Note: the PDK is modified. The flow below ran on ASAP7 with modified .lib files, in which the cells' delays, pin capacitances and power were randomly rescaled. The results are therefore not those of the original ASAP7. The other PDK files (.lef, .gds, wire RC) are unchanged.

<file path="src/rtl/serial_frame_rx.sv">
// Serial frame receiver: start bit, WIDTH data bits, optional even parity bit, stop bit.
// Define SERIAL_FRAME_RX_PARITY_EN to expect and check an even-parity bit after the data.
module serial_frame_rx #(
    parameter int unsigned WIDTH      = 4,
    parameter int unsigned BIT_CYCLES = 4
) (
    input  logic             clk,
    input  logic             reset,
    input  logic             SIN,
    input  logic             msb_first,
    input  logic             ack,
    output logic [WIDTH-1:0] O,
    output logic             valid,
    output logic             busy,
    output logic             frame_err,
    output logic             overrun,
    output logic             parity_err
);
    localparam int unsigned   CW        = $clog2(BIT_CYCLES);
    localparam int unsigned   BW        = $clog2(WIDTH + 1);
    localparam logic [CW-1:0] HALF_LOAD = CW'(BIT_CYCLES / 2 - 1);
    localparam logic [CW-1:0] FULL_LOAD = CW'(BIT_CYCLES - 1);
    localparam logic [BW-1:0] LAST_BIT  = BW'(WIDTH - 1);
`ifdef SERIAL_FRAME_RX_PARITY_EN
    localparam bit            PAR_EN    = 1'b1;
`else
    localparam bit            PAR_EN    = 1'b0;
`endif

    typedef enum logic [2:0] {IDLE, START, DATA, PARITY, STOP, BREAK} state_t;

    state_t           state, state_n;
    logic [CW-1:0]    cnt, cnt_n;
    logic [BW-1:0]    bitcnt, bitcnt_n;
    logic [WIDTH-1:0] shreg, shreg_n;
    logic             msb_q, msb_n;
    logic             par_q, par_n;
    logic             done_q, done_n;
    logic             ferr_n, perr_n, ovr_n, valid_n;
    logic [WIDTH-1:0] o_n;
    logic             tick;
    logic             par_bad;

    assign tick    = (cnt == '0);
    assign par_bad = PAR_EN && par_q;

    // Next-state, bit sampling and output-word handoff
    always_comb begin
        state_n  = state;
        cnt_n    = cnt;
        bitcnt_n = bitcnt;
        shreg_n  = shreg;
        msb_n    = msb_q;
        par_n    = par_q;
        done_n   = 1'b0;
        ferr_n   = 1'b0;
        perr_n   = 1'b0;
        ovr_n    = 1'b0;
        o_n      = O;
        valid_n  = valid;

        case (state)
            IDLE: begin
                if (!SIN) begin
                    state_n = START;
                    cnt_n   = HALF_LOAD;
                end
            end
            START: begin
                if (!tick) begin
                    cnt_n = cnt - CW'(1);
                end else if (!SIN) begin
                    state_n  = DATA;
                    cnt_n    = FULL_LOAD;
                    bitcnt_n = '0;
                    msb_n    = msb_first;
                    par_n    = 1'b0;
                end else begin
                    state_n = IDLE;
                end
            end
            DATA: begin
                if (!tick) begin
                    cnt_n = cnt - CW'(1);
                end else begin
                    cnt_n   = FULL_LOAD;
                    par_n   = par_q ^ SIN;
                    shreg_n = msb_q ? {shreg[WIDTH-2:0], SIN} : {SIN, shreg[WIDTH-1:1]};
                    if (bitcnt == LAST_BIT) begin
                        bitcnt_n = '0;
                        state_n  = PAR_EN ? PARITY : STOP;
                    end else begin
                        bitcnt_n = bitcnt + BW'(1);
                    end
                end
            end
            PARITY: begin
                if (!tick) begin
                    cnt_n = cnt - CW'(1);
                end else begin
                    cnt_n   = FULL_LOAD;
                    par_n   = par_q ^ SIN;
                    state_n = STOP;
                end
            end
            STOP: begin
                if (!tick) begin
                    cnt_n = cnt - CW'(1);
                end else if (!SIN) begin
                    ferr_n  = 1'b1;
                    state_n = BREAK;
                end else begin
                    done_n  = !par_bad;
                    perr_n  = par_bad;
                    state_n = IDLE;
                end
            end
            BREAK: begin
                if (SIN) state_n = IDLE;
            end
            default: state_n = IDLE;
        endcase

        // A completed word lands one cycle after the stop sample; ack in that cycle frees the slot
        if (valid && ack) valid_n = 1'b0;
        if (done_q) begin
            if (!valid || ack) begin
                o_n     = shreg;
                valid_n = 1'b1;
            end else begin
                ovr_n = 1'b1;
            end
        end
    end

    always_ff @(posedge clk or posedge reset) begin
        if (reset) begin
            state      <= IDLE;
            cnt        <= '0;
            bitcnt     <= '0;
            shreg      <= '0;
            msb_q      <= 1'b0;
            par_q      <= 1'b0;
            done_q     <= 1'b0;
            O          <= '0;
            valid      <= 1'b0;
            busy       <= 1'b0;
            frame_err  <= 1'b0;
            overrun    <= 1'b0;
            parity_err <= 1'b0;
        end else begin
            state      <= state_n;
            cnt        <= cnt_n;
            bitcnt     <= bitcnt_n;
            shreg      <= shreg_n;
            msb_q      <= msb_n;
            par_q      <= par_n;
            done_q     <= done_n;
            O          <= o_n;
            valid      <= valid_n;
            busy       <= (state_n != IDLE);
            frame_err  <= ferr_n;
            overrun    <= ovr_n;
            parity_err <= perr_n;
        end
    end
endmodule

</file>
<file path="config.mk">
export PLATFORM = asap7
export DESIGN_NAME = serial_frame_rx
export DESIGN_NICKNAME = d
export VERILOG_FILES = /design/src/rtl/serial_frame_rx.sv
export SDC_FILE = /design/constraint.sdc
export NUM_CORES = 1
export LEC_CHECK = 0
export BC_NLDM_LIB_FILES = /design/modified/asap7sc7p5t_AO_RVT_FF_nldm_211120.lib /design/modified/asap7sc7p5t_INVBUF_RVT_FF_nldm_220122.lib /design/modified/asap7sc7p5t_OA_RVT_FF_nldm_211120.lib /design/modified/asap7sc7p5t_SIMPLE_RVT_FF_nldm_211120.lib /design/modified/asap7sc7p5t_SEQ_RVT_FF_nldm_220123.lib
export BUFFER_PORTS_ARGS = -buffer_cell BUFx2_ASAP7_75t_R
export CORE_MARGIN = 3
export CORE_UTILIZATION = 58
export CORNER = BC
export DETAILED_ROUTE_END_ITERATION = 7
export PLACE_DENSITY_LB_ADDON = 0.1
export SYNTH_ARGS = -nofsm -noshare
export SYNTH_HDL_FRONTEND = slang
export SYNTH_SLANG_ARGS = --single-unit
</file>
<file path="constraint.sdc">
# times in ps, capacitances in fF
create_clock -name clk -period 220 [get_ports clk]
set_clock_uncertainty 20 [all_clocks]
set_input_delay 44 -clock clk [delete_from_list [all_inputs] [get_ports clk]]
set_output_delay 44 -clock clk [all_outputs]
set_load 1 [all_outputs]
</file>
<file path="asap7_excerpts/config.mk">
# From asap7/config.mk (excerpt)
# The design's config.mk overrides what is set with ?=.
export DONT_USE_CELLS          = *x1p*_ASAP7* *xp*_ASAP7*
export DONT_USE_CELLS          += SDF* ICG*
export IO_PLACER_H             ?= M4
export IO_PLACER_V             ?= M5
export MIN_ROUTING_LAYER       ?= M2
export MIN_CLK_ROUTING_LAYER   ?= M4
export MAX_ROUTING_LAYER       ?= M7
</file>
<file path="asap7_excerpts/tech.lef">
# From asap7/lef/asap7_tech_1x_201209.lef (excerpt)
LAYER M1
  TYPE ROUTING ;
  DIRECTION VERTICAL ;
  PITCH 0.036 ;
  WIDTH 0.018 ;
END M1
LAYER M2
  TYPE ROUTING ;
  DIRECTION HORIZONTAL ;
  WIDTH 0.018 ;
  PITCH 0.045 0.036 ;
END M2
LAYER M3
  TYPE ROUTING ;
  DIRECTION VERTICAL ;
  PITCH 0.036 ;
  WIDTH 0.018 ;
END M3
LAYER M4
  TYPE ROUTING ;
  DIRECTION HORIZONTAL ;
  PITCH 0.048 ;
  WIDTH 0.024 ;
END M4
LAYER M5
  TYPE ROUTING ;
  DIRECTION VERTICAL ;
  PITCH 0.048 ;
  WIDTH 0.024 ;
END M5
LAYER M6
  TYPE ROUTING ;
  DIRECTION HORIZONTAL ;
  PITCH 0.064 ;
  WIDTH 0.032 ;
END M6
LAYER M7
  TYPE ROUTING ;
  DIRECTION VERTICAL ;
  PITCH 0.064 ;
  WIDTH 0.032 ;
  TYPE ROUTING ;
  DIRECTION VERTICAL ;
END M7
# From asap7/lef/asap7sc7p5t_28_R_1x_220121a.lef (excerpt)
SITE asap7sc7p5t
  CLASS CORE ;
  SIZE 0.054 BY 0.270 ;
END asap7sc7p5t
</file>
<file path="asap7_excerpts/setRC.tcl">
# From asap7/setRC.tcl (excerpt)
# Resistance in kohm and capacitance in fF, per um of wire. Final timing uses extracted values instead.
set_layer_rc -layer M2 -resistance 4.62311E-02 -capacitance 1.84542E-01
set_layer_rc -layer M3 -resistance 3.63251E-02 -capacitance 1.53955E-01
set_layer_rc -layer M4 -resistance 2.03083E-02 -capacitance 1.89434E-01
set_layer_rc -layer M5 -resistance 1.93005E-02 -capacitance 1.71593E-01
set_layer_rc -layer M6 -resistance 1.18619E-02 -capacitance 1.76146E-01
set_layer_rc -layer M7 -resistance 1.25311E-02 -capacitance 1.47030E-01
set_wire_rc -signal -resistance 3.23151E-02 -capacitance 1.73323E-01
set_wire_rc -clock -resistance 5.13971E-02 -capacitance 1.44549E-01
</file>
<file path="asap7_excerpts/modified/cells.lib">
/* modified .lib (not the original values) */
/* An excerpt, not the whole library; the values are the modified ones that the flow read. It holds,
   for a selection of cell families, the type with the most total area after synthesis (run 1). Some
   cells of the worst setup path after synthesis (run 1) are included. Delay tables are given for
   some arcs of that path, cut to the rows and columns near its slews and loads. Where several
   tables fit an arc's edges, the slowest sets its delay; tables that set no delay on this path are
   left out. Further tables are examples, with their first few index points only. All files have the
   units and conditions of the first. Everything else is left out. */
/* /design/modified/asap7sc7p5t_AO_RVT_FF_nldm_211120.lib (modified) */
library (asap7sc7p5t_AO_RVT_FF_nldm_211120) {
  delay_model : table_lookup;
  capacitive_load_unit (1,ff);
  leakage_power_unit : "1pW";
  time_unit : "1ps";
  voltage_unit : "1V";
  nom_voltage : 0.77;
  lu_table_template (delay_template_7x7_x1) {
    variable_1 : input_net_transition;
    variable_2 : total_output_net_capacitance;
  }
  cell (AO21x1_ASAP7_75t_R) {
    area : 0.08748;
    leakage_power () {
      value : 99.2383;
    }
    pin (Y) {
      direction : output;
      function : "(A1 * A2) + (B)";
    }
    pin (A1) {
      direction : input;
      capacitance : 0.570407;
      rise_capacitance : 0.570407;
      fall_capacitance : 0.562669;
    }
    pin (A2) {
      direction : input;
      capacitance : 0.583439;
      rise_capacitance : 0.583439;
      fall_capacitance : 0.583281;
    }
    pin (B) {
      direction : input;
      capacitance : 0.583706;
      rise_capacitance : 0.576673;
      fall_capacitance : 0.583706;
    }
  }
  cell (AO21x2_ASAP7_75t_R) {
    area : 0.10206;
    pin (Y) {
      direction : output;
      function : "(A1 * A2) + (B)";
      timing () {
        related_pin : "A2";
        timing_sense : positive_unate;
        timing_type : combinational;
        cell_fall (delay_template_7x7_x1) {
          index_1 ("5, 10");
          index_2 ("1.44, 2.88");
          values ( \
            "13.8895, 15.9411", \
            "14.9909, 17.0431" \
          );
        }
      }
    }
    pin (A1) {
      direction : input;
      capacitance : 0.570064;
      rise_capacitance : 0.570064;
      fall_capacitance : 0.563874;
    }
    pin (A2) {
      direction : input;
      capacitance : 0.584713;
      rise_capacitance : 0.584643;
      fall_capacitance : 0.584713;
    }
    pin (B) {
      direction : input;
      capacitance : 0.584946;
      rise_capacitance : 0.578327;
      fall_capacitance : 0.584946;
    }
  }
  cell (AO22x1_ASAP7_75t_R) {
    area : 0.13122;
    pin (Y) {
      direction : output;
      function : "(A1 * A2) + (B1 * B2)";
      timing () {
        related_pin : "B2";
        timing_sense : positive_unate;
        timing_type : combinational;
        when : "(!A1 * A2 * B1)";
        cell_fall (delay_template_7x7_x1) {
          index_1 ("20, 40, 80");
          index_2 ("0.72, 1.44");
          values ( \
            "17.9015, 19.8246", \
            "21.8956, 23.8974", \
            "27.4443, 29.5351" \
          );
        }
      }
    }
    pin (A1) {
      direction : input;
      capacitance : 0.381911;
      rise_capacitance : 0.381911;
      fall_capacitance : 0.381696;
    }
    pin (A2) {
      direction : input;
      capacitance : 0.415006;
      rise_capacitance : 0.409911;
      fall_capacitance : 0.415006;
    }
    pin (B1) {
      direction : input;
      capacitance : 0.404327;
      rise_capacitance : 0.404327;
      fall_capacitance : 0.39955;
    }
    pin (B2) {
      direction : input;
      capacitance : 0.428839;
      rise_capacitance : 0.428839;
      fall_capacitance : 0.428308;
    }
  }
}
/* /design/modified/asap7sc7p5t_INVBUF_RVT_FF_nldm_220122.lib (modified) */
library (asap7sc7p5t_INVBUF_RVT_FF_nldm_211120) {
  lu_table_template (delay_template_7x7_x1) {
    variable_1 : input_net_transition;
    variable_2 : total_output_net_capacitance;
  }
  cell (BUFx2_ASAP7_75t_R) {
    area : 0.0729;
    leakage_power () {
      value : 66.1037;
    }
    pin (Y) {
      direction : output;
      function : "A";
      timing () {
        related_pin : "A";
        timing_sense : positive_unate;
        timing_type : combinational;
        cell_rise (delay_template_7x7_x1) {
          index_1 ("5, 10, 20");
          index_2 ("1.44, 2.88, 5.76");
          values ( \
            "10.5231, 12.4196, 15.7825", \
            "11.7875, 13.6792, 17.0441", \
            "14.0283, 15.9082, 19.2646" \
          );
        }
      }
    }
    pin (A) {
      direction : input;
      capacitance : 0.559731;
      rise_capacitance : 0.559731;
      fall_capacitance : 0.559405;
    }
  }
  cell (INVx1_ASAP7_75t_R) {
    area : 0.04374;
    leakage_power () {
      value : 33.9208;
    }
    pin (Y) {
      direction : output;
      function : "!A";
      timing () {
        related_pin : "A";
        timing_sense : negative_unate;
        timing_type : combinational;
        cell_rise (delay_template_7x7_x1) {
          index_1 ("5, 10");
          index_2 ("0.72, 1.44");
          values ( \
            "5.66287, 7.81609", \
            "7.27438, 9.64965" \
          );
        }
      }
    }
    pin (A) {
      direction : input;
      capacitance : 0.69739;
      rise_capacitance : 0.697352;
      fall_capacitance : 0.69739;
    }
  }
}
/* /design/modified/asap7sc7p5t_OA_RVT_FF_nldm_211120.lib (modified) */
library (asap7sc7p5t_OA_RVT_FF_nldm_211120) {
  lu_table_template (delay_template_7x7_x1) {
    variable_1 : input_net_transition;
    variable_2 : total_output_net_capacitance;
  }
  power_lut_template (power_template_7x7_x1) {
    variable_1 : input_transition_time;
    variable_2 : total_output_net_capacitance;
  }
  cell (OA21x2_ASAP7_75t_R) {
    area : 0.10206;
    leakage_power () {
      value : 79.3233;
    }
    pin (Y) {
      direction : output;
      function : "(A1 * B) + (A2 * B)";
      timing () {
        related_pin : "A1";
        timing_sense : positive_unate;
        timing_type : combinational;
        cell_rise (delay_template_7x7_x1) {
          index_1 ("5, 10, 20");
          index_2 ("1.44, 2.88");
          values ( \
            "9.46806, 11", \
            "10.3528, 11.885", \
            "12.049, 13.5655" \
          );
        }
      }
      internal_power () {
        related_pin : "B";
        when : "(!A1 * A2)";
        rise_power (power_template_7x7_x1) {
          index_1 ("5, 10");
          index_2 ("1.44, 2.88, 5.76");
          values ( \
            "0.117183, 0.122606, 0.128649", \
            "0.113999, 0.119062, 0.125426" \
          );
        }
      }
    }
    pin (A1) {
      direction : input;
      capacitance : 0.537971;
      rise_capacitance : 0.530804;
      fall_capacitance : 0.537971;
    }
    pin (A2) {
      direction : input;
      capacitance : 0.564186;
      rise_capacitance : 0.564186;
      fall_capacitance : 0.564126;
    }
    pin (B) {
      direction : input;
      capacitance : 0.553599;
      rise_capacitance : 0.553599;
      fall_capacitance : 0.547449;
    }
  }
}
/* /design/modified/asap7sc7p5t_SIMPLE_RVT_FF_nldm_211120.lib (modified) */
library (asap7sc7p5t_SIMPLE_RVT_FF_nldm_250407) {
  lu_table_template (delay_template_7x7) {
    variable_1 : input_net_transition;
    variable_2 : total_output_net_capacitance;
  }
  power_lut_template (power_template_7x7) {
    variable_1 : input_transition_time;
    variable_2 : total_output_net_capacitance;
  }
  cell (AND2x2_ASAP7_75t_R) {
    area : 0.08748;
    cell_leakage_power : 53.9198;
    leakage_power () {
      value : 53.9198;
    }
    pin (Y) {
      direction : output;
      function : "(A * B)";
      timing () {
        related_pin : "A";
        timing_sense : positive_unate;
        timing_type : combinational;
        cell_rise (delay_template_7x7) {
          index_1 ("5, 10, 20");
          index_2 ("1.44, 2.88, 5.76");
          values ( \
            "9.52887, 11.1605, 13.9751", \
            "10.1649, 11.795, 14.6058", \
            "11.3, 12.9387, 15.7579" \
          );
        }
      }
    }
    pin (A) {
      direction : input;
      capacitance : 0.424145;
      rise_capacitance : 0.424145;
      fall_capacitance : 0.415677;
    }
    pin (B) {
      direction : input;
      capacitance : 0.432758;
      rise_capacitance : 0.432104;
      fall_capacitance : 0.432758;
    }
  }
  cell (NAND2x1_ASAP7_75t_R) {
    area : 0.08748;
    cell_leakage_power : 59.1485;
    leakage_power () {
      value : 59.1485;
    }
    pin (Y) {
      direction : output;
      function : "(!A) + (!B)";
      internal_power () {
        related_pin : "B";
        rise_power (power_template_7x7) {
          index_1 ("5, 10");
          index_2 ("0.72, 1.44, 2.88");
          values ( \
            "0.126906, 0.138749, 0.149586", \
            "0.115746, 0.126021, 0.137973" \
          );
        }
      }
    }
    pin (A) {
      direction : input;
      capacitance : 1.25162;
      rise_capacitance : 1.25162;
      fall_capacitance : 1.21256;
    }
    pin (B) {
      direction : input;
      capacitance : 1.25344;
      rise_capacitance : 1.25157;
      fall_capacitance : 1.25344;
    }
  }
  cell (NAND2x2_ASAP7_75t_R) {
    area : 0.1458;
    pin (Y) {
      direction : output;
      function : "(!A) + (!B)";
      timing () {
        related_pin : "A";
        timing_sense : negative_unate;
        timing_type : combinational;
        cell_fall (delay_template_7x7) {
          index_1 ("20, 40, 80");
          index_2 ("1.44, 2.88, 5.76");
          values ( \
            "6.95062, 8.74065, 11.8869", \
            "8.13714, 10.4187, 14.1987", \
            "9.04118, 12.1271, 17.1342" \
          );
        }
      }
    }
    pin (A) {
      direction : input;
      capacitance : 2.43494;
      rise_capacitance : 2.43494;
      fall_capacitance : 2.36198;
    }
    pin (B) {
      direction : input;
      capacitance : 2.57724;
      rise_capacitance : 2.57282;
      fall_capacitance : 2.57724;
    }
  }
  cell (NOR2x1_ASAP7_75t_R) {
    area : 0.08748;
    cell_leakage_power : 26.1476;
    leakage_power () {
      value : 26.1476;
    }
    pin (Y) {
      direction : output;
      function : "(!A * !B)";
      timing () {
        related_pin : "A";
        timing_sense : negative_unate;
        timing_type : combinational;
        cell_rise (delay_template_7x7) {
          index_1 ("5, 10, 20");
          index_2 ("0.72, 1.44");
          values ( \
            "6.6585, 8.51233", \
            "7.85451, 9.76751", \
            "9.39535, 11.6762" \
          );
        }
      }
    }
    pin (A) {
      direction : input;
      capacitance : 0.838869;
      rise_capacitance : 0.810618;
      fall_capacitance : 0.838869;
    }
    pin (B) {
      direction : input;
      capacitance : 0.850226;
      rise_capacitance : 0.850226;
      fall_capacitance : 0.848717;
    }
  }
  cell (OR3x1_ASAP7_75t_R) {
    area : 0.08748;
    cell_leakage_power : 79.3593;
    leakage_power () {
      value : 79.3593;
    }
    pin (Y) {
      direction : output;
      function : "(A) + (B) + (C)";
    }
    pin (A) {
      direction : input;
      capacitance : 0.62101;
      rise_capacitance : 0.62101;
      fall_capacitance : 0.619844;
    }
    pin (B) {
      direction : input;
      capacitance : 0.582528;
      rise_capacitance : 0.571387;
      fall_capacitance : 0.582528;
    }
    pin (C) {
      direction : input;
      capacitance : 0.613955;
      rise_capacitance : 0.601505;
      fall_capacitance : 0.613955;
    }
  }
  cell (OR5x1_ASAP7_75t_R) {
    area : 0.11664;
    pin (Y) {
      direction : output;
      function : "(A) + (B) + (C) + (D) + (E)";
      timing () {
        related_pin : "E";
        timing_sense : positive_unate;
        timing_type : combinational;
        cell_fall (delay_template_7x7) {
          index_1 ("5, 10, 20");
          index_2 ("2.88, 5.76");
          values ( \
            "44.2169, 53.6528", \
            "45.1477, 54.5766", \
            "46.7569, 56.1717" \
          );
        }
      }
    }
    pin (A) {
      direction : input;
      capacitance : 0.538973;
      rise_capacitance : 0.538973;
      fall_capacitance : 0.537164;
    }
    pin (B) {
      direction : input;
      capacitance : 0.496354;
      rise_capacitance : 0.48553;
      fall_capacitance : 0.496354;
    }
    pin (C) {
      direction : input;
      capacitance : 0.49445;
      rise_capacitance : 0.483101;
      fall_capacitance : 0.49445;
    }
    pin (D) {
      direction : input;
      capacitance : 0.494836;
      rise_capacitance : 0.482605;
      fall_capacitance : 0.494836;
    }
    pin (E) {
      direction : input;
      capacitance : 0.533567;
      rise_capacitance : 0.520556;
      fall_capacitance : 0.533567;
    }
  }
  cell (TIEHIx1_ASAP7_75t_R) {
    area : 0.04374;
    cell_leakage_power : 0.570798;
    leakage_power () {
      value : 0.570798;
    }
    pin (H) {
      direction : output;
      function : "1";
    }
  }
  cell (XNOR2x2_ASAP7_75t_R) {
    area : 0.16038;
    cell_leakage_power : 108.055;
    leakage_power () {
      value : 108.055;
    }
    pin (Y) {
      direction : output;
      function : "(A * B) + (!A * !B)";
      timing () {
        related_pin : "A";
        timing_sense : non_unate;
        timing_type : combinational;
        cell_rise (delay_template_7x7) {
          index_1 ("5, 10");
          index_2 ("1.44, 2.88, 5.76");
          values ( \
            "13.0632, 14.4917, 17.0563", \
            "13.7911, 15.223, 17.785" \
          );
        }
      }
    }
    pin (A) {
      direction : input;
      capacitance : 0.844147;
      rise_capacitance : 0.839147;
      fall_capacitance : 0.844147;
    }
    pin (B) {
      direction : input;
      capacitance : 0.791185;
      rise_capacitance : 0.791185;
      fall_capacitance : 0.716209;
    }
  }
}
/* /design/modified/asap7sc7p5t_SEQ_RVT_FF_nldm_220123.lib (modified) */
library (asap7sc7p5t_SEQ_RVT_FF_nldm_220123) {
  lu_table_template (delay_template_7x7) {
    variable_1 : input_net_transition;
    variable_2 : total_output_net_capacitance;
  }
  power_lut_template (passive_power_template_7x1) {
    variable_1 : input_transition_time;
  }
  cell (DFFASRHQNx1_ASAP7_75t_R) {
    area : 0.37908;
    leakage_power () {
      value : 200.205;
    }
    pin (QN) {
      direction : output;
      function : "IQN";
      timing () {
        related_pin : "CLK";
        timing_sense : non_unate;
        timing_type : rising_edge;
        cell_rise (delay_template_7x7) {
          index_1 ("5, 10");
          index_2 ("2.88, 5.76");
          values ( \
            "48.6207, 58.7826", \
            "50.2251, 60.3849" \
          );
        }
      }
    }
    pin (CLK) {
      direction : input;
      capacitance : 0.392459;
      rise_capacitance : 0.392459;
      fall_capacitance : 0.392307;
      internal_power () {
        when : "(!D * !RESETN * !SETN * !QN)";
        rise_power (passive_power_template_7x1) {
          index_1 ("5, 10");
          values ( \
            "0.30105, 0.296694" \
          );
        }
      }
    }
    pin (D) {
      direction : input;
      capacitance : 0.486275;
      rise_capacitance : 0.486275;
      fall_capacitance : 0.483999;
    }
    pin (RESETN) {
      direction : input;
      capacitance : 0.626269;
      rise_capacitance : 0.626269;
      fall_capacitance : 0.624236;
    }
    pin (SETN) {
      direction : input;
      capacitance : 0.908279;
      rise_capacitance : 0.906446;
      fall_capacitance : 0.908279;
    }
    ff (IQN,IQNN) {
      clear : "!SETN";
      clocked_on : "CLK";
      next_state : "!D";
      preset : "!RESETN";
    }
  }
}
</file>
(results with the modified .lib)
======== Cells and area after synthesis (run 1), for the excerpt's cell types ========
cells by type
  cell              number  total area (µm²)
  DFFASRHQNx1       22      8.340
  OA21x2            15      1.531
  NAND2x1           15      1.312
  INVx1             20      0.875
  AO21x1            9       0.787
  BUFx2             9       0.656
  NOR2x1            6       0.525
  OR3x1             5       0.437
  AND2x2            3       0.262
  XNOR2x2           1       0.160
  NAND2x2           1       0.146
  AO22x1            1       0.131
  OR5x1             1       0.117
  AO21x2            1       0.102
  TIEHIx1           1       0.044
  other types (12)  21      2.245
  all cells         131     17.671

======== Cell delays on the worst setup path before layout (run 1) ========
Ideal clock, no wire load.
launch
  path type ............................... flip-flop to flip-flop
  clock arrival at the launching flip-flop .. 0.0 ps
arcs
  cell         pins     transitions  slew at the input (ps)  fanout  output load (fF)  arc delay (ps)
  DFFASRHQNx1  CLK->QN  rise->rise   0.0                     4       4.81              53.8
  NAND2x2      A->Y     rise->fall   40.3                    8       4.55              12.6
  OR5x1        E->Y     fall->fall   16.2                    4       3.46              48.0
  AO22x1       B2->Y    fall->fall   28.3                    1       0.58              19.2
  AO21x2       A2->Y    fall->fall   6.5                     1       0.48              12.9
at the end point
  data arrival time ....................... 146.5 ps
  required time ........................... 194.9 ps
  setup slack ............................. 48.3 ps

(results with the modified .lib)
==> flow_summary.ini, run 1 <==
[sta]
relSlewSlack_pct = 63.58
timing.final.ws_setup_ps = 29.89
fin_tns_setup_ps = 0
worst_pin_slew_ps = 116.5
min_period_over_period_pct = 86.41
fin_crit_ps = 190.1
hold_viol = 0
slew_violations = 0
fmax_mhz = 5260
rsz0062_at_grt = false
setup_violations = 0

[cts]
clk_pin_slew_ps = 19
cts-root-buf = BUFx2
post_cts_resized = 0
cts_hold_buffers = 1
cts_tree = built
cts_made_buffers = 3
cts.sinks = 22
clkLatencyLatePin_ps = 27
h-tree-depth = 1
post_cts.repair.setup_buffers = 0
clockBufferDepth = 2

[route]
dr.pass1.iters = 4
drt_wl_total_um = 292
drc_errors = 0
drtIter0Drc = 26
via_count = 1186
postRouteAntennaNets = 0
post_drt_via_cell_ratio = 5.842
wl_per_cell_um = 1.438

[setup_path]
path_class = register to register
crit_path_top_delay_cell = DFFASRHQNx1
path_buf_inv = 0
crit_fanout = 8
cpPeakStageDelay_ps = 66
cp-end-kind = register
path_cells = NAND2x2 -> OR5x1 -> AO22x1 -> AO21x2
crit_path_start_kind = register
worstPathArrival_ps = 194
crit_family = simple AND/OR/NAND/NOR gates
required_ps = 224

[yosys]
ys_seq_area_share_pct = 47.19
synth_cell_types = 27
synthTopCellsByArea = DFFASRHQNx1 47%, OA21x2 8.7%, NAND2x1 7.4%
syn_inst = 131
synth.largest_area_cell = DFFASRHQNx1
synth_top_area_share_pct = 47.19
ys_warn_count = 1
syn_area_um2 = 17.67
synth_seq_cells = 22
avgSynthCellArea_um2 = 0.1349

[placed_design]
dp_cells = 197
place.gp.congestion = 0.4706
dp_slack_ps = 33.06
hpwlAfterDp_um = 229.4
place_area_um2 = 20.21
port_buffers = 12

[pwr]
p_leak_nw = 8.277
powerDensity_nw_per_um2 = 27840
irDropWorstVdd_mv = 12.09

[floorplan]
die_width_um = 11.52
core_um2 = 27.98
rows = 19
die_h_um = 11.52
dieArea_um2 = 132.7
io-pin-count = 14
start_util_pct = 63.16

[global_route]
grt_pass1_vias = 1048
grt-ovfl-total = 0
grt_pass1_wl_um = 482
grtUsageTotal_pct = 2.650
grt_max_degree = 23

[hold_path]
hold_path_class = primary input to register

[finish]
drive_gt1_share_pct = 29.70
diodes = 0
area_delta_synth_final_pct = 16.67
fin_util_pct = 73.68
fin_cells = 203
layout.cell_area.non_filler_um2 = 20.62
finalNetCount = 171

[run_status]
status = finished clean

[job]
cap_viol_max_count = 0
-- layout make-up --
class / instances / area (µm²)
sequential: 22 / 8.340
multi-input combinational: 77 / 7.567
fill: 148 / 7.363
tap: 38 / 1.108
tie: 23 / 1.006
clock inverter: 1 / 0.04374
timing repair buffer: 19 / 1.458
clock buffer: 3 / 0.2187
inverter: 20 / 0.8748
-- sequential cells by signal (all words and copies together) (netlist names) --
register	cells
O	4
bitcnt	3
busy	1
cnt	2
done_q	1
frame_err	1
msb_q	1
overrun	1
shreg	4
state	3
valid	1
-- metal layers --
metal  routed length, µm  GRT usage, %  part of all wire [%]
M7                     0             0                     0
M4                    26        0.9758                   8.9
M5                    10        0.8646                   3.4
M6                     0             0                     0
M2                   123         6.557                    42
M3                   131         4.550                    45
-- final timing paths --
| path | from | endpoint | slack [ps] | depth (start not counted) |
|---|---|---|---|---|
| max | cnt[0] | bitcnt[1] | 30 | 4 |
| max reg2reg | cnt[0] | bitcnt[1] | 30 | 4 |
| max in group asynchronous | reset | cnt[0] | 141 | 2 |
| min reg2reg | bitcnt[2] | bitcnt[2] | 17 | 1 |
| min | ack | valid | 6 | 3 |
| min in group asynchronous | reset | frame_err | 18 | 2 |
-- cell usage after synthesis --
master        n
OR5x1         1
TIEHIx1       1
OAI21x1       2
OA22x2        1
AO21x2        1
AO22x1        1
AO21x1        9
AOI21x1       3
OR3x2         1
AND4x1        2
NAND2x2       1
OA21x2       15
BUFx6f        1
OA211x2       3
DFFASRHQNx1  22
OR3x1         5
NAND2x1      15
XNOR2x2       1
INVx1        20
BUFx2         9
AND2x2        3
TIELOx1       1
OR4x1         2
NOR2x1        6
AND5x1        1
OR2x2         1
AND3x1        3
-- tightest hold or removal path: cells and delay by family --
kind / cells / cell delay (ps)
AOI/OAI and AO/OA: 1 / 4
buffers and inverters: 2 / 19
-- where the power goes --
| group | internal (W) | total, W | switching, W |
|---|---|---|---|
| logic | 0.000116 | 0.000266 | 0.000150 |
| registers | 0.000193 | 0.000256 | 0.0000634 |
| clock network | 0.0000134 | 0.0000514 | 0.0000380 |
-- cells by family after synthesis --
logic type	count (synthesis)	share of synthesized area, %
compound gates	35	20.54
xor+xnor	1	0.9076
buf+inv	30	9.488
flops	22	47.19
other cells	2	0.4950
simple gates	41	21.37
-- metrics by stage --
stage,power (W),hold slack (ps)
2_1_floorplan,0.0004918,14.91
3_3_place_gp,0.0005178,16.48
3_5_place_dp,0.0005242,17.20
4_1_cts,0.0005741,0.07756
5_1_grt,0.0005993,5.414
6_report,0.0005740,5.780
-- cells in the final DEF (no fill, tap or decap), types with 2 or more instances in the layout --
cell	count
AND2x2	3
AND3x1	3
AND4x1	2
AO21x1	9
AOI21x1	3
BUFx2	17
BUFx3	5
DFFASRHQNx1	22
INVx1	21
NAND2x1	15
NOR2x1	6
OA211x2	3
OA21x2	15
OAI21x1	2
OR3x1	5
OR4x1	2
TIEHIx1	22
Note: power is estimated with default switching activity, not from simulation.
==> run 2: changes to the inputs <==
--- a/config.mk
+++ b/config.mk
@@ -6,11 +6,11 @@
 export NUM_CORES = 1
 export LEC_CHECK = 0
 export BC_NLDM_LIB_FILES = /design/modified/asap7sc7p5t_AO_RVT_FF_nldm_211120.lib /design/modified/asap7sc7p5t_INVBUF_RVT_FF_nldm_220122.lib /design/modified/asap7sc7p5t_OA_RVT_FF_nldm_211120.lib /design/modified/asap7sc7p5t_SIMPLE_RVT_FF_nldm_211120.lib /design/modified/asap7sc7p5t_SEQ_RVT_FF_nldm_220123.lib
-export BUFFER_PORTS_ARGS = -buffer_cell BUFx2_ASAP7_75t_R
 export CORE_MARGIN = 3
-export CORE_UTILIZATION = 58
+export CORE_UTILIZATION = 61
 export CORNER = BC
 export DETAILED_ROUTE_END_ITERATION = 7
+export DONT_BUFFER_PORTS = 1
 export PLACE_DENSITY_LB_ADDON = 0.1
 export SYNTH_ARGS = -nofsm -noshare
 export SYNTH_HDL_FRONTEND = slang
(results with the modified .lib)
==> run 2 against run 1 <==
  * Power is 2.2% lower
  * Largest cell class unchanged
  * Routed wire length is 1.0% higher
  * Cell count is 3.9% lower
  * Clock-buffer cell count stayed put
  * Sequential share of layout area is 1.2 points higher
  * Die area is 2.4% lower
  * Flip-flop and latch count stayed put
==> flow_summary.ini, run 2 (synthesized netlist as in run 1, its figures left out) <==
[run_status]
status = finished clean

[pwr]
p_leak_nw = 7.949
irDropWorstVdd_mv = 13.84
power_w = 0.0005613
powerDensity_nw_per_um2 = 28020

[route]
dr.pass1.iters = 2
drtIter0Drc = 12
drt_wl_total_um = 295
postRouteAntennaNets = 0
route.m3.wl_um = 138
post_drt_via_cell_ratio = 5.923
wl_m4_um = 36
drc_errors = 0
wl_per_cell_um = 1.513
drt-m2-wl_um = 116
via_count = 1155

[finish]
area_delta_synth_final_pct = 13.37
finalNetCount = 163
drive_gt1_share_pct = 26.11
largestRegisters = O (4), shreg (4)
fin_util_pct = 73.05
seq_area_um2 = 8.340
multi_input_area_um2 = 7.567
final_cell_mix = 22 x DFFASRHQNx1, 22 x TIEHIx1, 21 x INVx1, 15 x NAND2x1, 15 x OA21x2
fin_cells = 195
diodes = 0
nFillCells = 140

[job]
cap_viol_max_count = 0

[sta]
relSlewSlack_pct = 62.98
fin_tns_setup_ps = 0
timing.final.ws_setup_ps = 29.25
fin_crit_ps = 190.7
slew_violations = 0
min_period_over_period_pct = 86.70
rsz0062_at_grt = false
setup_violations = 0
fmax_mhz = 5243
worst_pin_slew_ps = 118.5
hold_viol = 0

[cts]
cts-root-buf = BUFx2
clkLatencyLatePin_ps = 27
post_cts.repair.setup_buffers = 0
cts_tree = built
clk_pin_slew_ps = 18
post_cts_resized = 0
clockBufferDepth = 2
cts_made_buffers = 3
cts_hold_buffers = 5
h-tree-depth = 1
cts.sinks = 22

[placed_design]
port_buffers = 0
hpwlAfterDp_um = 228.2
dp_cells = 185
place.gp.congestion = 0.4661
dp_slack_ps = 33.80

[setup_path]
required_ps = 224
crit_path_start_kind = register
cp-end-kind = register
path_class = register to register
worstPathArrival_ps = 195
crit_fanout = 8

[floorplan]
die_width_um = 11.38
io-pin-count = 14
dieArea_um2 = 129.6
die_h_um = 11.38
core_um2 = 27.43
rows = 19
start_util_pct = 64.43

[global_route]
grt_pass1_vias = 995
grtUsageTotal_pct = 2.811
grt_max_degree = 23
grt-ovfl-total = 0
grt_pass1_wl_um = 469

[hold_path]
hold_path_class = primary input to register
==> run 2: cell types whose count changed in the layout (fill, tap and decap cells not counted) <==
cell,previous run,this run
BUFx2,17,9
==> run 2: through the flow <==
step / hold WS, ps / instance area (µm²)
2_1_floorplan: 14.91 / 18.59
3_3_place_gp: 16.29 / 19.33
3_5_place_dp: 16.84 / 19.33
4_1_cts: 0.2536 / 19.96
5_1_grt: 0.1785 / 20.03
6_report: 1.775 / 20.03
==> run 2: final timing paths <==
check	slack (ps)	from	endpoint	cells after the start
worst max-delay path	29	cnt[0]	bitcnt[1]	4
worst min-delay path	2	SIN	state[1]	2
worst max register to register	29	cnt[0]	bitcnt[1]	4
worst min register to register	16	bitcnt[2]	bitcnt[2]	1
max in group asynchronous	151	reset	shreg[2]	1
min in group asynchronous	10	reset	O[0]	1
==> run 2: power breakdown <==
group	leakage (nW)	internal (W)	switching, W	total (W)
clock network	0.116	0.0000134	0.0000375	0.0000509
registers	2.63	0.000193	0.0000643	0.000257
logic	5.20	0.000108	0.000145	0.000253
==> run 2: layout make-up <==
type / instances / share of cell area [%]
Sequential cell: 22 / 41.63
Multi-Input combinational cell: 77 / 37.77
Tap cell: 38 / 5.531
Tie cell: 23 / 5.022
Timing Repair Buffer: 11 / 4.367
Inverter: 20 / 4.367
Clock buffer: 3 / 1.092
Clock inverter: 1 / 0.2183
==> run 2: per-layer routing <==
layer,track usage [%],vias up,share of wire [%]
M5,0.5734,0,1.0
M6,0,0,0
M2,6.518,619,39
M7,0,-,0
M4,1.421,7,12
M1,-,452,-
M3,5.178,77,47
==> run 2: critical path: stages (launching register included) <==
cell and delay (ps):
DFFASRHQNx1 66, NAND2x2 17, OR5x1 50, AO22x1 21, AO21x2 13
==> run 3: changes to the inputs <==
--- a/config.mk
+++ b/config.mk
@@ -7,7 +7,7 @@
 export LEC_CHECK = 0
 export BC_NLDM_LIB_FILES = /design/modified/asap7sc7p5t_AO_RVT_FF_nldm_211120.lib /design/modified/asap7sc7p5t_INVBUF_RVT_FF_nldm_220122.lib /design/modified/asap7sc7p5t_OA_RVT_FF_nldm_211120.lib /design/modified/asap7sc7p5t_SIMPLE_RVT_FF_nldm_211120.lib /design/modified/asap7sc7p5t_SEQ_RVT_FF_nldm_220123.lib
 export CORE_MARGIN = 3
-export CORE_UTILIZATION = 61
+export CORE_UTILIZATION = 66
 export CORNER = BC
 export DETAILED_ROUTE_END_ITERATION = 7
 export DONT_BUFFER_PORTS = 1
==> constraint.sdc (replaced) <==
# times in ps, capacitances in fF
create_clock -name clk -period 240 [get_ports clk]
set_clock_uncertainty 20 [all_clocks]
set_input_delay 48 -clock clk [delete_from_list [all_inputs] [get_ports clk]]
set_output_delay 48 -clock clk [all_outputs]
set_load 1 [all_outputs]
(results with the modified .lib)
==> run 3 against run 2 <==
  * Clock power decreased by 4%
  * First-iteration DRC count increased by 33%
  * Flip-flop and latch count unchanged
  * Worst setup slack improved by 7.2 ps
  * Design area decreased by 2.3%
  * Cell count decreased by 3.6%
  * Largest power group unchanged
  * Critical path depth unchanged
==> flow_summary.ini, run 3 (synthesized netlist as in run 1, its figures left out) <==
[run_status]
status = finished clean

[route]
drc_errors = 0
drtIter0Drc = 16
wl_per_cell_um = 1.596
postRouteAntennaNets = 0
dr.pass1.iters = 2
post_drt_via_cell_ratio = 6.213
via_count = 1168
drt_wl_total_um = 300

[job]
cap_viol_max_count = 0

[cts]
clk_pin_slew_ps = 19
post_cts_resized = 0
cts.sinks = 22
clkLatencyLatePin_ps = 27
clockBufferDepth = 2
post_cts.repair.setup_buffers = 0
cts_made_buffers = 3
cts_tree = built
h-tree-depth = 1
cts-root-buf = BUFx2

[pwr]
irDropWorstVdd_mv = 11.36
powerDensity_nw_per_um2 = 26050
p_leak_nw = 7.670
power_w = 0.0005101

[sta]
slew_violations = 0
fin_crit_ps = 203.5
relSlewSlack_pct = 64.44
hold_viol = 0
fin_tns_setup_ps = 0
setup_violations = 0
worst_pin_slew_ps = 113.8
rsz0062_at_grt = false
min_period_over_period_pct = 84.80
fmax_mhz = 4913
whs_ps = 2.552

[global_route]
grt_max_degree = 23
grt-ovfl-total = 0
grt_pass1_vias = 1017
grtUsageTotal_pct = 2.911
grt_pass1_wl_um = 479

[floorplan]
io-pin-count = 14
dieArea_um2 = 124.9
core_um2 = 24.93
rows = 18
start_util_pct = 70.88
die_width_um = 11.17
die_h_um = 11.17

[setup_path]
crit_fanout = 11
crit_path_top_delay_cell = DFFASRHQNx1
crit_path_start_kind = register
required_ps = 235
path_cells = NAND2x1 -> OR3x1 -> AO22x1 -> AO21x2
crit_family = simple AND/OR/NAND/NOR gates
cp-end-kind = register
worstPathArrival_ps = 198
path_buf_inv = 0
path_class = register to register
cpPeakStageDelay_ps = 67

[hold_path]
hold_path_class = primary input to register

[finish]
diodes = 0
multi_input_area_um2 = 7.567
area_delta_synth_final_pct = 10.81
seq_area_um2 = 8.340
final_cell_mix = 22 x DFFASRHQNx1, 22 x TIEHIx1, 20 x INVx1, 15 x NAND2x1, 15 x OA21x2
drive_gt1_share_pct = 24.34
largestRegisters = O (4), shreg (4)
nFillCells = 109
finalNetCount = 158
layout.cell_area.non_filler_um2 = 19.58

[placed_design]
port_buffers = 0
place_area_um2 = 19.01
hpwlAfterDp_um = 234.5
place.gp.congestion = 0.4698
## run 3: changes by cell type in the layout (fill, tap and decap cells not counted), sizes merged
cell / delta
BUF: -5
## run 3: worst paths after layout
check,slack [ps],depth (start not counted),endpoint,startpoint
worst max-delay path,36,4,bitcnt[1],state[0]
worst min-delay path,3,2,overrun,ack
worst max register to register,36,4,bitcnt[1],state[0]
worst min register to register,17,1,bitcnt[2],bitcnt[2]
max in group asynchronous,169,1,busy,reset
min in group asynchronous,11,1,shreg[1],reset
## run 3: area by class of cell
cell class / count / area share [%]
inverter: 20 / 4.468
clock inverter: 1 / 0.2978
multi-input combinational: 77 / 38.64
sequential: 22 / 42.59
tap: 36 / 5.361
tie: 23 / 5.138
clock buffer: 3 / 1.117
timing repair buffer: 6 / 2.383
## run 3: timing repair
action / in CTS / in global routing
endpoints found under the setup margin: 0 / 0
hold endpoints to repair: 3 / 0
hold buffers: 4 / 0
## run 3: per-layer routing
layer	part of all wire [%]	wire (µm)	track usage, %	up-vias
M1	-	-	-	442
M2	36	108	6.570	635
M3	50	149	5.604	82
M4	11	34	1.220	9
M5	2.7	8	0.7448	0
M6	0	0	0	0
M7	0	0	0	-
## run 3: worst reg2reg max path, stage by stage, from the launching register on
cell and delay, ps:
DFFASRHQNx1 67, NAND2x1 26, OR3x1 47, AO22x1 20, AO21x2 12
## run 3: report_power, final
| part | switching, W | total (W) | internal [W] | leakage (nW) |
|---|---|---|---|---|
| sequential | 0.0000653 | 0.000242 | 0.000177 | 2.63 |
| combinational | 0.000125 | 0.000219 | 0.0000937 | 4.91 |
| clock | 0.0000363 | 0.0000489 | 0.0000126 | 0.133 |
| total | 0.000227 | 0.000510 | 0.000283 | 7.67 |
## run 3: per-stage QoR
| step | setup WS, ps | std cells | util [%] |
|---|---|---|---|
| floorplan | 68.34 | 152 | - |
| CTS | 38.72 | 188 | 78.54 |
| global placement | 44.33 | 180 | 76.26 |
| global route | 32.37 | 188 | 78.54 |
| detailed placement | 40.69 | 180 | 76.26 |
| finish | 36.47 | 188 | 78.54 |
